==> src/rtl/alu_seq_pkg.sv <==
// rtl/alu_seq_pkg.sv - opcodes, FSM states and flag bit positions for alu_seq_acc
package alu_seq_pkg;

    localparam logic [2:0] OP_ADD = 3'd0;
    localparam logic [2:0] OP_SUB = 3'd1;
    localparam logic [2:0] OP_AND = 3'd2;
    localparam logic [2:0] OP_OR  = 3'd3;
    localparam logic [2:0] OP_XOR = 3'd4;
    localparam logic [2:0] OP_SHL = 3'd5;
    localparam logic [2:0] OP_SHR = 3'd6;
    localparam logic [2:0] OP_MUL = 3'd7;

    typedef enum logic [1:0] {
        S_IDLE = 2'd0,
        S_EXEC = 2'd1,
        S_MUL  = 2'd2,
        S_DONE = 2'd3
    } state_t;

    localparam int F_C = 3;
    localparam int F_V = 2;
    localparam int F_N = 1;
    localparam int F_Z = 0;

endpackage

==> src/rtl/alu_seq_mul.sv <==
// rtl/alu_seq_mul.sv - iterative shift-add unsigned multiplier, one bit of b per enabled cycle
// Only instantiated when ALU_MUL_EN is defined.
module alu_seq_mul #(
    parameter int WIDTH = 8
) (
    input  logic                 clk,
    input  logic                 rst_n,
    input  logic                 ena,
    input  logic                 start,
    input  logic [WIDTH-1:0]     a,
    input  logic [WIDTH-1:0]     b,
    output logic                 busy,
    output logic                 done,
    output logic [2*WIDTH-1:0]   product
);

    localparam int CW = $clog2(WIDTH);

    logic [2*WIDTH-1:0] r_mcand;
    logic [2*WIDTH-1:0] r_prod;
    logic [WIDTH-1:0]   r_mplier;
    logic [CW-1:0]      r_cnt;
    logic               r_busy;
    logic               r_done;

    assign busy    = r_busy;
    assign done    = r_done;
    assign product = r_prod;

    always_ff @(posedge clk) begin
        if (!rst_n) begin
            r_mcand  <= '0;
            r_prod   <= '0;
            r_mplier <= '0;
            r_cnt    <= '0;
            r_busy   <= 1'b0;
            r_done   <= 1'b0;
        end else if (ena) begin
            if (start) begin
                r_mcand  <= {{WIDTH{1'b0}}, a};
                r_mplier <= b;
                r_prod   <= '0;
                r_cnt    <= '0;
                r_busy   <= 1'b1;
                r_done   <= 1'b0;
            end else if (r_busy) begin
                if (r_mplier[0]) begin
                    r_prod <= r_prod + r_mcand;
                end
                r_mcand  <= r_mcand << 1;
                r_mplier <= r_mplier >> 1;
                r_cnt    <= r_cnt + CW'(1);
                // done stays high until the next start so the FSM can sample it late
                if (r_cnt == CW'(WIDTH - 1)) begin
                    r_busy <= 1'b0;
                    r_done <= 1'b1;
                end
            end
        end
    end

endmodule

==> src/rtl/alu_seq_acc.sv <==
// rtl/alu_seq_acc.sv - sequential ALU with accumulator, {C,V,N,Z} flags and valid/ready handshakes
// Define ALU_MUL_EN for the iterative multiplier; otherwise op 7 returns an illegal-op marker.
module alu_seq_acc #(
    parameter int WIDTH = 8
) (
    input  logic             clk,
    input  logic             rst_n,
    input  logic             ena,
    input  logic             in_valid,
    output logic             in_ready,
    input  logic [2:0]       op,
    input  logic             use_acc,
    input  logic             acc_clr,
    input  logic [WIDTH-1:0] a,
    input  logic [WIDTH-1:0] b,
    output logic             out_valid,
    input  logic             out_ready,
    output logic [WIDTH-1:0] y,
    output logic [3:0]       flags
);

    import alu_seq_pkg::*;

    localparam int SHW = $clog2(WIDTH);

    state_t           r_state;
    logic [2:0]       r_op;
    logic [WIDTH-1:0] r_a;
    logic [WIDTH-1:0] r_b;
    logic [WIDTH-1:0] r_acc;
    logic [WIDTH-1:0] r_y;
    logic [3:0]       r_flags;

    logic             w_accept;
    logic             w_res_hs;
    logic [WIDTH-1:0] w_a_sel;
    logic [WIDTH-1:0] w_res;
    logic             w_c;
    logic             w_v;
    logic [3:0]       w_flags;
    logic [WIDTH:0]   w_sum;
    logic [WIDTH:0]   w_shl;
    logic [WIDTH:0]   w_shr;
    logic [SHW-1:0]   w_sh;

    assign in_ready  = rst_n && ena && (r_state == S_IDLE);
    assign out_valid = ena && (r_state == S_DONE);
    assign w_accept  = in_valid && in_ready;
    assign w_res_hs  = out_valid && out_ready;
    assign w_a_sel   = use_acc ? r_acc : a;
    assign y         = r_y;
    assign flags     = r_flags;

    // One guard bit on each shift catches the last bit shifted out (zero for amount 0)
    assign w_sh  = r_b[SHW-1:0];
    assign w_shl = {1'b0, r_a} << w_sh;
    assign w_shr = {r_a, 1'b0} >> w_sh;

`ifdef ALU_MUL_EN
    logic               w_mul_busy;
    logic               w_mul_done;
    logic [2*WIDTH-1:0] w_prod;
    logic [3:0]         w_mflags;

    alu_seq_mul #(.WIDTH(WIDTH)) u_mul (
        .clk     (clk),
        .rst_n   (rst_n),
        .ena     (ena),
        .start   (w_accept && (op == OP_MUL)),
        .a       (w_a_sel),
        .b       (b),
        .busy    (w_mul_busy),
        .done    (w_mul_done),
        .product (w_prod)
    );

    always_comb begin
        w_mflags      = '0;
        w_mflags[F_C] = |w_prod[2*WIDTH-1:WIDTH];
        w_mflags[F_N] = w_prod[WIDTH-1];
        w_mflags[F_Z] = (w_prod[WIDTH-1:0] == '0);
    end
`endif

    always_comb begin
        w_res = '0;
        w_c   = 1'b0;
        w_v   = 1'b0;
        w_sum = '0;
        case (r_op)
            OP_ADD: begin
                w_sum = {1'b0, r_a} + {1'b0, r_b};
                w_res = w_sum[WIDTH-1:0];
                w_c   = w_sum[WIDTH];
                w_v   = (r_a[WIDTH-1] == r_b[WIDTH-1]) && (w_res[WIDTH-1] != r_a[WIDTH-1]);
            end
            OP_SUB: begin
                w_sum = {1'b0, r_a} - {1'b0, r_b};
                w_res = w_sum[WIDTH-1:0];
                w_c   = w_sum[WIDTH];
                w_v   = (r_a[WIDTH-1] != r_b[WIDTH-1]) && (w_res[WIDTH-1] != r_a[WIDTH-1]);
            end
            OP_AND: w_res = r_a & r_b;
            OP_OR:  w_res = r_a | r_b;
            OP_XOR: w_res = r_a ^ r_b;
            OP_SHL: begin
                w_res = w_shl[WIDTH-1:0];
                w_c   = w_shl[WIDTH];
            end
            OP_SHR: begin
                w_res = w_shr[WIDTH:1];
                w_c   = w_shr[0];
            end
            OP_MUL: begin
`ifndef ALU_MUL_EN
                w_c = 1'b1;
                w_v = 1'b1;
`endif
            end
        endcase
        w_flags      = '0;
        w_flags[F_C] = w_c;
        w_flags[F_V] = w_v;
        w_flags[F_N] = w_res[WIDTH-1];
        w_flags[F_Z] = (w_res == '0);
    end

    always_ff @(posedge clk) begin
        if (!rst_n) begin
            r_state <= S_IDLE;
            r_op    <= OP_ADD;
            r_a     <= '0;
            r_b     <= '0;
            r_acc   <= '0;
            r_y     <= '0;
            r_flags <= '0;
        end else if (ena) begin
            if (acc_clr) begin
                r_acc <= '0;
            end else if (w_res_hs) begin
                r_acc <= r_y;
            end
            case (r_state)
                S_IDLE: begin
                    if (w_accept) begin
                        r_op <= op;
                        r_a  <= w_a_sel;
                        r_b  <= b;
`ifdef ALU_MUL_EN
                        r_state <= (op == OP_MUL) ? S_MUL : S_EXEC;
`else
                        r_state <= S_EXEC;
`endif
                    end
                end
                S_EXEC: begin
                    r_y     <= w_res;
                    r_flags <= w_flags;
                    r_state <= S_DONE;
                end
                S_MUL: begin
`ifdef ALU_MUL_EN
                    if (w_mul_done && !w_mul_busy) begin
                        r_y     <= w_prod[WIDTH-1:0];
                        r_flags <= w_mflags;
                        r_state <= S_DONE;
                    end
`else
                    r_state <= S_IDLE;
`endif
                end
                S_DONE: begin
                    if (out_ready) begin
                        r_state <= S_IDLE;
                    end
                end
            endcase
        end
    end

endmodule

==> config.mk <==
export PLATFORM = asap7
export DESIGN_NAME = alu_seq_acc
export DESIGN_NICKNAME = d
export VERILOG_FILES = /design/src/rtl/alu_seq_pkg.sv /design/src/rtl/alu_seq_mul.sv /design/src/rtl/alu_seq_acc.sv
export SDC_FILE = /design/constraint.sdc
export NUM_CORES = 1
export LEC_CHECK = 0
export ABC_AREA = 1
export BUFFER_PORTS_ARGS = -buffer_cell BUFx4_ASAP7_75t_R
export CAP_MARGIN = 30
export CORE_MARGIN = 3
export CORE_UTILIZATION = 30
export CORNER = BC
export CTS_CLUSTER_DIAMETER = 50
export DETAILED_ROUTE_END_ITERATION = 8
export SLEW_MARGIN = 25
export SYNTH_ARGS = -nofsm -noshare
export SYNTH_HDL_FRONTEND = slang
export SYNTH_SLANG_ARGS = --single-unit
==> constraint.sdc <==
# times in ps, capacitances in fF
create_clock -name clk -period 565 [get_ports clk]
set_input_delay 84.75 -clock clk [delete_from_list [all_inputs] [get_ports clk]]
set_output_delay 84.75 -clock clk [all_outputs]
set_load 2 [all_outputs]
==> results of run 1 <==
==> power by group through the flow <==
stage | logic, mW | registers [mW] | clock network (mW)
final | 0.116 | 0.128 | 0.0905
after CTS | 0.116 | 0.128 | 0.0912
after global placement | 0.115 | 0.132 | 0
after global routing | 0.121 | 0.128 | 0.0944
after floorplan | 0.109 | 0.123 | 0
after detailed placement | 0.116 | 0.132 | 0
==> synthesized netlist by cell type (all sizes together), types with 9 or more instances <==
master  number  area [um2]
NOR2        63       5.861
AND2        17       1.487
NAND3       15       2.537
NAND2       79       7.086
BUF         28       2.916
DFFHQN      40       11.66
OA21        25       2.552
AO21        44       3.849
AND3        20       1.750
OAI21       28       3.266
INV         73       3.601
AO22         9       1.181
AOI21       48       5.599
==> metal layers <==
| layer | GRT usage [%] | routed length (um) | vias to the layer above |
|---|---|---|---|
| M1 | - | - | 1711 |
| M2 | 9.261 | 533 | 2227 |
| M3 | 8.465 | 655 | 208 |
| M4 | 1.811 | 139 | 40 |
| M5 | 1.034 | 48 | 0 |
| M6 | 0 | 0 | 0 |
| M7 | 0 | 0 | - |
==> worst max path at each step <==
stage | end | cells past startpoint | from | slack, ps
6_report | flags[0] | 13 | r_b[1] | 172
4_1_cts | flags[0] | 13 | r_b[1] | 183
2_1_floorplan | flags[0] | 16 | r_b[1] | 276
5_1_grt | flags[0] | 13 | r_b[1] | 162
3_3_place_gp | flags[0] | 14 | r_b[1] | 185
3_5_place_dp | flags[0] | 14 | r_b[1] | 181
==> registers in the layout, indices dropped and copies added, names as in the netlist <==
register	count
r_state	2
r_acc	8
r_op	3
y	7
r_b	8
r_a	8
flags	4
==> worst reg2reg max path, delay by kind of cell (launching register included) <==
family,cells,stage delay (ps)
AND/OR/NAND/NOR,4,55
flip-flops,1,94
adder cells (fa/ha/maj),2,90
AO/OA/AOI/OAI,4,49
buffers and inverters,3,94
==> metrics by stage <==
stage                     power (mW)  cell area [um2]  worst slack [ps]  std cells
after floorplan               0.2316            57.96             275.7        520
after global placement        0.2471            61.94             184.8        631
after detailed placement      0.2478            61.94             181.4        631
after CTS                     0.3350            63.07             183.4        639
after global routing          0.3438            63.07             161.6        639
final                         0.3338            63.07             171.9        639
==> kinds of logic (layout without fill, tap and decap cells) <==
family	count (synthesis)	count (layout)	share of synthesized area (%)
buffers and inverters	101	120	11.25
AOI/OAI and AO/OA	162	162	30.34
xor gates and xnor gates	6	6	1.711
adders and majority gates	4	4	1.283
DFF	40	40	20.13
and+or+nand+nor	207	207	35.30
==> layout make-up <==
cell class	count	area (um2)
sequential	40	11.66
clock buffer	6	0.9477
tap	100	2.916
multi-input combinational	379	39.77
clock inverter	2	0.1895
fill	929	123.6
timing repair buffer	39	3.980
inverter	73	3.601
==> layout by cell type (no fill, tap or decap), types with 2 or more instances in the layout <==
cell and instances:
NAND3x1 14, NAND2x2 3, XOR2x2 3, INVx1 61, AOI21x1 48, DFFHQNx1 40, INVx3 4, OA211x2 2
AO21x1 44, AND3x1 20, AND2x2 17, NAND2x1 76, OR3x1 3, XNOR2x1 2, OAI22x1 2, INVx6 2
FAx1 3, AO22x1 9, INVx2 6, AOI22x1 3, NOR2x2 6, NOR2x1 57, OAI21x1 28, OA21x2 25
NOR3x1 8, BUFx4 44
==> results.json, run 1 <==
{
  "cts_htree_levels": 2,
  "core_um2": 186.6,
  "syn_inst": 520,
  "ys.flop_type": "DFFHQNx1",
  "hold_path_class": "reg2reg",
  "cp_slowest_cell": "DFFHQNx1",
  "path_clk_slew_ps": 21,
  "switching_power_mw": 0.1253,
  "status": "complete, no violations",
  "grt_first_pass_wirelength_mm": 2.141,
  "fin_nets": 567,
  "critPathMaxFanout": 25,
  "r2r_end": "flags[0]",
  "path_delay_family": "flip-flops",
  "avgSynthCellArea_um2": 0.1115,
  "cts_hold_buf": 0,
  "synthToLayoutAreaGrowth_pct": 8.829,
  "root_buffer": "BUFx4",
  "routed_wl_mm": 1.376,
  "cts_buffer_depth": 2,
  "fp.dieW_um": 19.90,
  "post-dp-hpwl_mm": 1.138,
  "drive_gt1_share_pct": 22.08,
  "swShare_pct": 37.53,
  "leakage_nw": 40.27,
  "cts_resized": 0,
  "fmax_mhz": 2544,
  "yosys_warnings": 1,
  "num_rows": 50,
  "grt_pass1_vias": 4028,
  "r2r_start": "r_b[1]",
  "r2r_cells": 13,
  "whs_path_depth": 2,
  "overflow": 0,
  "drv_slew": 0,
  "cpPeakStageDelay_ps": 94,
  "combPwrFrac_pct": 34.7,
  "drv_cap": 0,
  "numPortBuffers": 39,
  "cpMostUsedCell": "AOI21x1",
  "finalClockSkew_ps": 3.034,
  "start_util_pct": 31.05,
  "io_pins": 40,
  "yosys_register_bits": 40,
  "final_util_pct": 33.80,
  "setup_viol": 0,
  "critPathLaunchType": "flop",
  "worst_setup_path_end_kind": "flop",
  "wl_per_cell_um": 2.153,
  "async_flop_share_pct": 0,
  "clock_power_share_pct": 27.1,
  "ant_nets": 0,
  "drtIter0Drc": 74,
  "synth_cell_types": 38,
  "dieArea_um2": 396.0,
  "holdWs_ps": 45.93,
  "min_from": "y[6]",
  "p_per_area_mw_per_mm2": 5292,
  "hold-path-endpoint": "y[6]",
  "crit_arrival_ps": 426,
  "syn-num-nets": 549,
  "crit_type": "reg2reg",
  "cts_setup_buffers": 0,
  "die_y_um": 19.90,
  "antennaDiodeCount": 0,
  "syn_area_um2": 57.96,
  "fin_tns_setup_ps": 0,
  "firstDrtPassIters": 4,
  "slew-limit-headroom_pct": 50.10,
  "rsz0062_at_grt": "no",
  "insertion_delay_ps": 45,
  "tightest_slew_ps": 159.7,
  "grtUsageTotal_pct": 4.252,
  "pwr-share-seq_pct": 38.2,
  "intPower_mw": 0.2085,
  "ys_seq_area_share_pct": 20.13,
  "grt_max_degree": 28,
  "crit_required_ps": 598,
  "cts_made_buffers": 5,
  "cts_tree": "done",
  "via_per_inst": 6.551,
  "cp_num_buf_inv": 3,
  "hold_viol_final": 0,
  "place.gp.congestion": 0.6183,
  "min_period_ps": 393.1,
  "via_count": 4186,
  "reg2reg_slack_ps": 172,
  "min_period_over_period_pct": 69.58,
  "vdd_ir_drop_max_mv": 1.415,
  "cp_cell_sequence": "INVx3 > FAx1 > INVx1 > FAx1 > INVx1 > NAND2x1 > AOI21x1 > AOI21x1 > AND2x2 > OAI21x1 > NOR3x1 > NAND3x1 > AOI21x1",
  "cts.sinks": 40,
  "drc_errors": 0
}
Power figures use the tool's default switching activity.
==> run 2: changes to the inputs <==
==> constraint.sdc (replaced) <==
# times in ps, capacitances in fF
create_clock -name clk -period 320 [get_ports clk]
set_input_delay 48 -clock clk [delete_from_list [all_inputs] [get_ports clk]]
set_output_delay 48 -clock clk [all_outputs]
set_load 2 [all_outputs]
==> results.json, run 2 (synthesis results as in run 1) <==
{
  "cp_num_buf_inv": 2,
  "fp.dieW_um": 19.90,
  "drv_cap": 0,
  "r2r_start": "r_b[0]",
  "via_per_inst": 6.668,
  "tightest_slew_ps": 99.77,
  "cts_hold_buf": 0,
  "slew-limit-headroom_pct": 68.82,
  "core_um2": 186.6,
  "dieArea_um2": 396.0,
  "intPower_mw": 0.3884,
  "cp_cell_sequence": "NOR2x2 > FAx1 > INVx1 > FAx1 > INVx1 > NAND2x1 > AOI21x1 > AOI21x1 > AND2x2 > OAI21x1 > NOR3x1 > NAND3x1 > AOI21x1",
  "min_period_over_period_pct": 86.93,
  "overflow": 0,
  "die_y_um": 19.90,
  "crit_required_ps": 351,
  "cp_slowest_cell": "DFFHQNx1",
  "start_util_pct": 31.05,
  "hold_path_class": "in2reg",
  "via_count": 4334,
  "setup_viol": 0,
  "fin_nets": 578,
  "hold_viol_final": 0,
  "num_rows": 50,
  "min_period_ps": 278.2,
  "switching_power_mw": 0.2162,
  "grt_max_degree": 28,
  "finalClockSkew_ps": 3.543,
  "drtIter0Drc": 72,
  "synthToLayoutAreaGrowth_pct": 10.69,
  "post-dp-hpwl_mm": 1.171,
  "drive_gt1_share_pct": 23.64,
  "combPwrFrac_pct": 35.7,
  "vdd_ir_drop_max_mv": 2.608,
  "leakage_nw": 41.71,
  "r2r_end": "flags[0]",
  "reg_top3": "r_a x8, r_acc x8, r_b x8",
  "pwr-share-seq_pct": 35.9,
  "reg2reg_slack_ps": 42,
  "swShare_pct": 35.76,
  "numPortBuffers": 39,
  "final_cell_mix": "76 x NAND2x1, 61 x INVx1, 57 x NOR2x1",
  "drc_errors": 0,
  "fin_tns_setup_ps": 0,
  "cts_tree": "done",
  "critPathMaxFanout": 4,
  "cts_made_buffers": 5,
  "r2r_cells": 13,
  "cts_resized": 0,
  "path_clk_slew_ps": 19,
  "crit_arrival_ps": 309,
  "wl_per_cell_um": 2.143,
  "routed_wl_mm": 1.393,
  "min_from": "b[2]",
  "p_per_area_mw_per_mm2": 9425,
  "layout_commonest_cell": "NAND2x1",
  "cpMostUsedCell": "AOI21x1",
  "grt_first_pass_wirelength_mm": 2.145,
  "root_buffer": "BUFx4",
  "hold-path-endpoint": "r_b[2]",
  "clock_power_share_pct": 28.4,
  "fmax_mhz": 3595,
  "whs_path_depth": 2,
  "place.gp.congestion": 0.5936,
  "cpPeakStageDelay_ps": 46,
  "io_pins": 40,
  "cts_htree_levels": 2,
  "cts_buffer_depth": 2,
  "rsz0062_at_grt": "no",
  "critPathLaunchType": "flop",
  "crit_type": "reg2reg",
  "insertion_delay_ps": 45,
  "antennaDiodeCount": 0,
  "path_delay_family": "simple AND/OR/NAND/NOR gates",
  "drv_slew": 0,
  "ant_nets": 0,
  "cts.sinks": 40,
  "grtUsageTotal_pct": 4.268,
  "design_area_um2": 64.15,
  "firstDrtPassIters": 3,
  "status": "complete, no violations",
  "worst_setup_path_end_kind": "flop",
  "cts_setup_buffers": 0,
  "place_area_um2": 62.90,
  "grt_pass1_vias": 4041
}
-- run 2: cell count changes in the layout (fill, tap and decap cells not counted), sizes merged --
cell	delta
BUF	+12
INV	-1
-- run 2: stage by stage --
step                total power [mW]  std cells  hold WS [ps]  util, %  setup WS, ps
floorplan                     0.4090        520         44.09        -         30.72
global placement              0.4394        642         46.08    33.70         47.18
detailed placement            0.4405        642         45.79    33.70         43.31
CTS                           0.6065        650         20.33    34.38         42.47
global route                  0.6218        650         18.68    34.38         31.96
finish                        0.6046        650         21.06    34.38         41.83
-- run 2: layer usage --
layer	part of all wire (%)	wire length [um]	up-vias	GRT usage [%]
M1	-	-	1734	-
M2	39	543	2385	9.517
M3	48	665	189	8.495
M4	9.9	138	26	1.742
M5	3.2	45	0	0.8613
M6	0	0	0	0
M7	0	0	-	0
-- run 2: power by group through the flow --
| stage | logic, mW | registers, mW | clock network (mW) |
|---|---|---|---|
| finish | 0.216 | 0.217 | 0.172 |
| global route | 0.226 | 0.218 | 0.179 |
| CTS | 0.217 | 0.217 | 0.173 |
| detailed placement | 0.216 | 0.224 | 0 |
| global placement | 0.215 | 0.224 | 0 |
| floorplan | 0.192 | 0.217 | 0 |
-- run 2: cell type report --
| cell class | instances | area, um2 |
|---|---|---|
| fill | 880 | 122.5 |
| multi-input combinational | 379 | 39.77 |
| sequential | 40 | 11.66 |
| timing repair buffer | 50 | 4.943 |
| inverter | 73 | 3.601 |
| tap | 100 | 2.916 |
| clock buffer | 7 | 1.181 |
| clock inverter | 1 | 0.07290 |
-- run 2: worst max path at each step --
stage	cells past startpoint	to	startpoint	slack (ps)
after global placement	14	flags[0]	r_b[0]	47
after floorplan	16	flags[0]	r_b[1]	31
after global routing	13	flags[0]	r_a[0]	32
final	13	flags[0]	r_b[0]	42
after detailed placement	13	flags[0]	r_b[0]	43
after CTS	13	flags[0]	r_b[0]	42
==> run 3: changes to the inputs <==
--- a/config.mk
+++ b/config.mk
@@ -6,14 +6,16 @@
 export NUM_CORES = 1
 export LEC_CHECK = 0
 export ABC_AREA = 1
-export BUFFER_PORTS_ARGS = -buffer_cell BUFx4_ASAP7_75t_R
+export BUFFER_PORTS_ARGS = -buffer_cell BUFx2_ASAP7_75t_R
 export CAP_MARGIN = 30
 export CORE_MARGIN = 3
-export CORE_UTILIZATION = 30
+export CORE_UTILIZATION = 35
 export CORNER = BC
 export CTS_CLUSTER_DIAMETER = 50
 export DETAILED_ROUTE_END_ITERATION = 8
 export SLEW_MARGIN = 25
 export SYNTH_ARGS = -nofsm -noshare
 export SYNTH_HDL_FRONTEND = slang
+export SYNTH_HIERARCHICAL = 1
+export SYNTH_MINIMUM_KEEP_SIZE = 0
 export SYNTH_SLANG_ARGS = --single-unit
==> results.json, run 3 <==
{
  "status": "complete, no violations",
  "cts_buffer_depth": 2,
  "drive_gt1_share_pct": 23.77,
  "syn_inst": 520,
  "fin_tns_setup_ps": 0,
  "yosysMostFrequentCell": "NAND2x1",
  "p_per_area_mw_per_mm2": 8689,
  "via_count": 4297,
  "synth_comb_area_leader": "simple AND/OR/NAND/NOR gates",
  "reg_top3": "r_a x8, r_acc x8, r_b x8",
  "hold_viol_final": 0,
  "slew-limit-headroom_pct": 68.76,
  "routed_wl_mm": 1.361,
  "fin_nets": 579,
  "num_rows": 46,
  "final_util_pct": 39.25,
  "cts_made_buffers": 5,
  "clock_power_share_pct": 21.3,
  "crit_type": "reg2reg",
  "multiInputGateArea_um2": 39.77,
  "leakage_nw": 39.96,
  "synthSimpleGateAreaFrac_pct": 35.30,
  "synth_top_area_share_pct": 20.13,
  "start_util_pct": 36.46,
  "synth_top_area_cell": "DFFHQNx1",
  "combPwrFrac_pct": 38.6,
  "critPathLaunchType": "flop",
  "worst_setup_path_end_kind": "flop",
  "drc_errors": 0,
  "drtIter0Drc": 81,
  "fillers": 820,
  "cts_setup_buffers": 0,
  "min_period_over_period_pct": 85.04,
  "ys_top_cells_by_area": "DFFHQNx1 20%, NAND2x1 11%, AOI21x1 9.7%",
  "avgSynthCellArea_um2": 0.1115,
  "switching_power_mw": 0.2085,
  "numPortBuffers": 39,
  "ys_seq_area_share_pct": 20.13,
  "place_area_um2": 61.62,
  "io_pins": 40,
  "synthAdderAreaFrac_pct": 1.283,
  "crit_required_ps": 351,
  "cts_hold_buf": 0,
  "tightest_slew_ps": 99.96,
  "rsz0062_at_grt": "no",
  "wl_per_cell_um": 2.117,
  "r2r_start": "r_b[0]",
  "synth-compound-area-share_pct": 30.34,
  "grt_first_pass_wirelength_mm": 2.114,
  "syn-num-nets": 549,
  "syn_area_um2": 57.96,
  "endpoint": "flags[0]",
  "finalClockSkew_ps": 2.001,
  "r2r_cells": 12,
  "synth_cell_types": 38,
  "whs_path_depth": 2,
  "setup_viol": 0,
  "grt_pass1_vias": 3995,
  "fp.dieW_um": 18.87,
  "reg2reg_slack_ps": 48,
  "root_buffer": "BUFx4",
  "critPathMaxFanout": 11,
  "grtUsageTotal_pct": 4.610,
  "fmax_mhz": 3675,
  "die_y_um": 18.87,
  "regArea_um2": 11.66,
  "layout_commonest_cell": "NAND2x1",
  "overflow": 0,
  "path_clk_slew_ps": 17,
  "yosys_register_bits": 40,
  "cts_resized": 0,
  "post-dp-hpwl_mm": 1.130,
  "ys.flop_type": "DFFHQNx1",
  "hold_path_class": "in2reg",
  "drv_cap": 0,
  "cts.sinks": 40,
  "crit_arrival_ps": 303,
  "critPathLaunch": "r_b[0]",
  "core_um2": 159.0,
  "async_flop_share_pct": 0,
  "insertion_delay_ps": 43,
  "antennaDiodeCount": 0,
  "firstDrtPassIters": 3,
  "synthXorXnorAreaFrac_pct": 1.711,
  "drv_slew": 0,
  "swShare_pct": 38.46,
  "dieArea_um2": 356.0,
  "place.gp.congestion": 0.5889,
  "cts_tree": "done",
  "design_area_um2": 62.39,
  "ys_top_cells_by_count": "76 x NAND2x1, 61 x INVx1, 57 x NOR2x1",
  "final_cell_mix": "76 x NAND2x1, 61 x INVx1, 57 x NOR2x1",
  "yosys_warnings": 32,
  "vdd_ir_drop_max_mv": 2.341,
  "grt_max_degree": 28,
  "min_period_ps": 272.1,
  "cts_htree_levels": 2,
  "via_per_inst": 6.683,
  "r2r_end": "flags[0]",
  "pwr-share-seq_pct": 40.1,
  "synthToLayoutAreaGrowth_pct": 7.647,
  "ant_nets": 0,
  "intPower_mw": 0.3335
}
-- run 3: cell families (layout without fill, tap and decap cells) --
family                     after synthesis  in the layout
AOI/OAI and AO/OA                      162            162
adders and majority gates                4              4
and+or+nand+nor                        207            207
DFF                                     40             40
xor gates and xnor gates                 6              6
buffers and inverters                  101            132
-- run 3: per-stage QoR --
stage / power (mW) / instances / worst slack, ps / hold WS (ps)
floorplan: 0.4090 / 520 / 30.72 / 44.09
global placement: 0.4325 / 635 / 48.51 / 45.84
detailed placement: 0.4339 / 635 / 46.43 / 45.57
CTS: 0.5451 / 643 / 49.22 / 14.88
global route: 0.5608 / 643 / 39.09 / 13.36
finish: 0.5421 / 643 / 47.86 / 16.41
-- run 3: worst min path at each step --
| stage | start | endpoint |
|---|---|---|
| after floorplan | flags[1] | flags[1] |
| after global placement | y[3] | y[3] |
| after detailed placement | y[3] | y[3] |
| after CTS | b[0] | r_b[0] |
| after global routing | b[0] | r_b[0] |
| final | b[0] | r_b[0] |
-- run 3: worst max-delay path: stages (launching register included) --
cell and delay (ps):
DFFHQNx1 46, BUFx3 27, INVx2 10, NAND2x1 12
INVx1 10, FAx1 58, NAND2x1 14, OA21x2 17
AND3x1 19, NAND2x1 11, NOR3x1 13, NAND3x1 9
AOI21x1 10
-- run 3: per-layer routing --
layer	vias to the layer above	GRT usage (%)	wire [um]	share of wire [%]
M1	1735	-	-	-
M2	2335	10.18	538	40
M3	199	8.908	643	47
M4	28	1.674	123	9.0
M5	0	1.592	56	4.1
M6	0	0	0	0
M7	-	0	0	0
-- run 3: final cells by class --
cell class | count | area share [%]
repair buffers | 51 | 6.240
clock buffers | 8 | 1.239
flip-flops and latches | 40 | 18.70
inverters | 73 | 5.772
well taps | 92 | 4.300
multi-input cells | 379 | 63.75
-- run 3: power by group through the flow --
stage / Sequential, mW / Clock [mW] / Combinational, mW
after floorplan: 0.217 / 0 / 0.192
after global routing: 0.218 / 0.124 / 0.219
after global placement: 0.224 / 0 / 0.208
final: 0.217 / 0.116 / 0.209
after detailed placement: 0.224 / 0 / 0.210
after CTS: 0.217 / 0.118 / 0.210
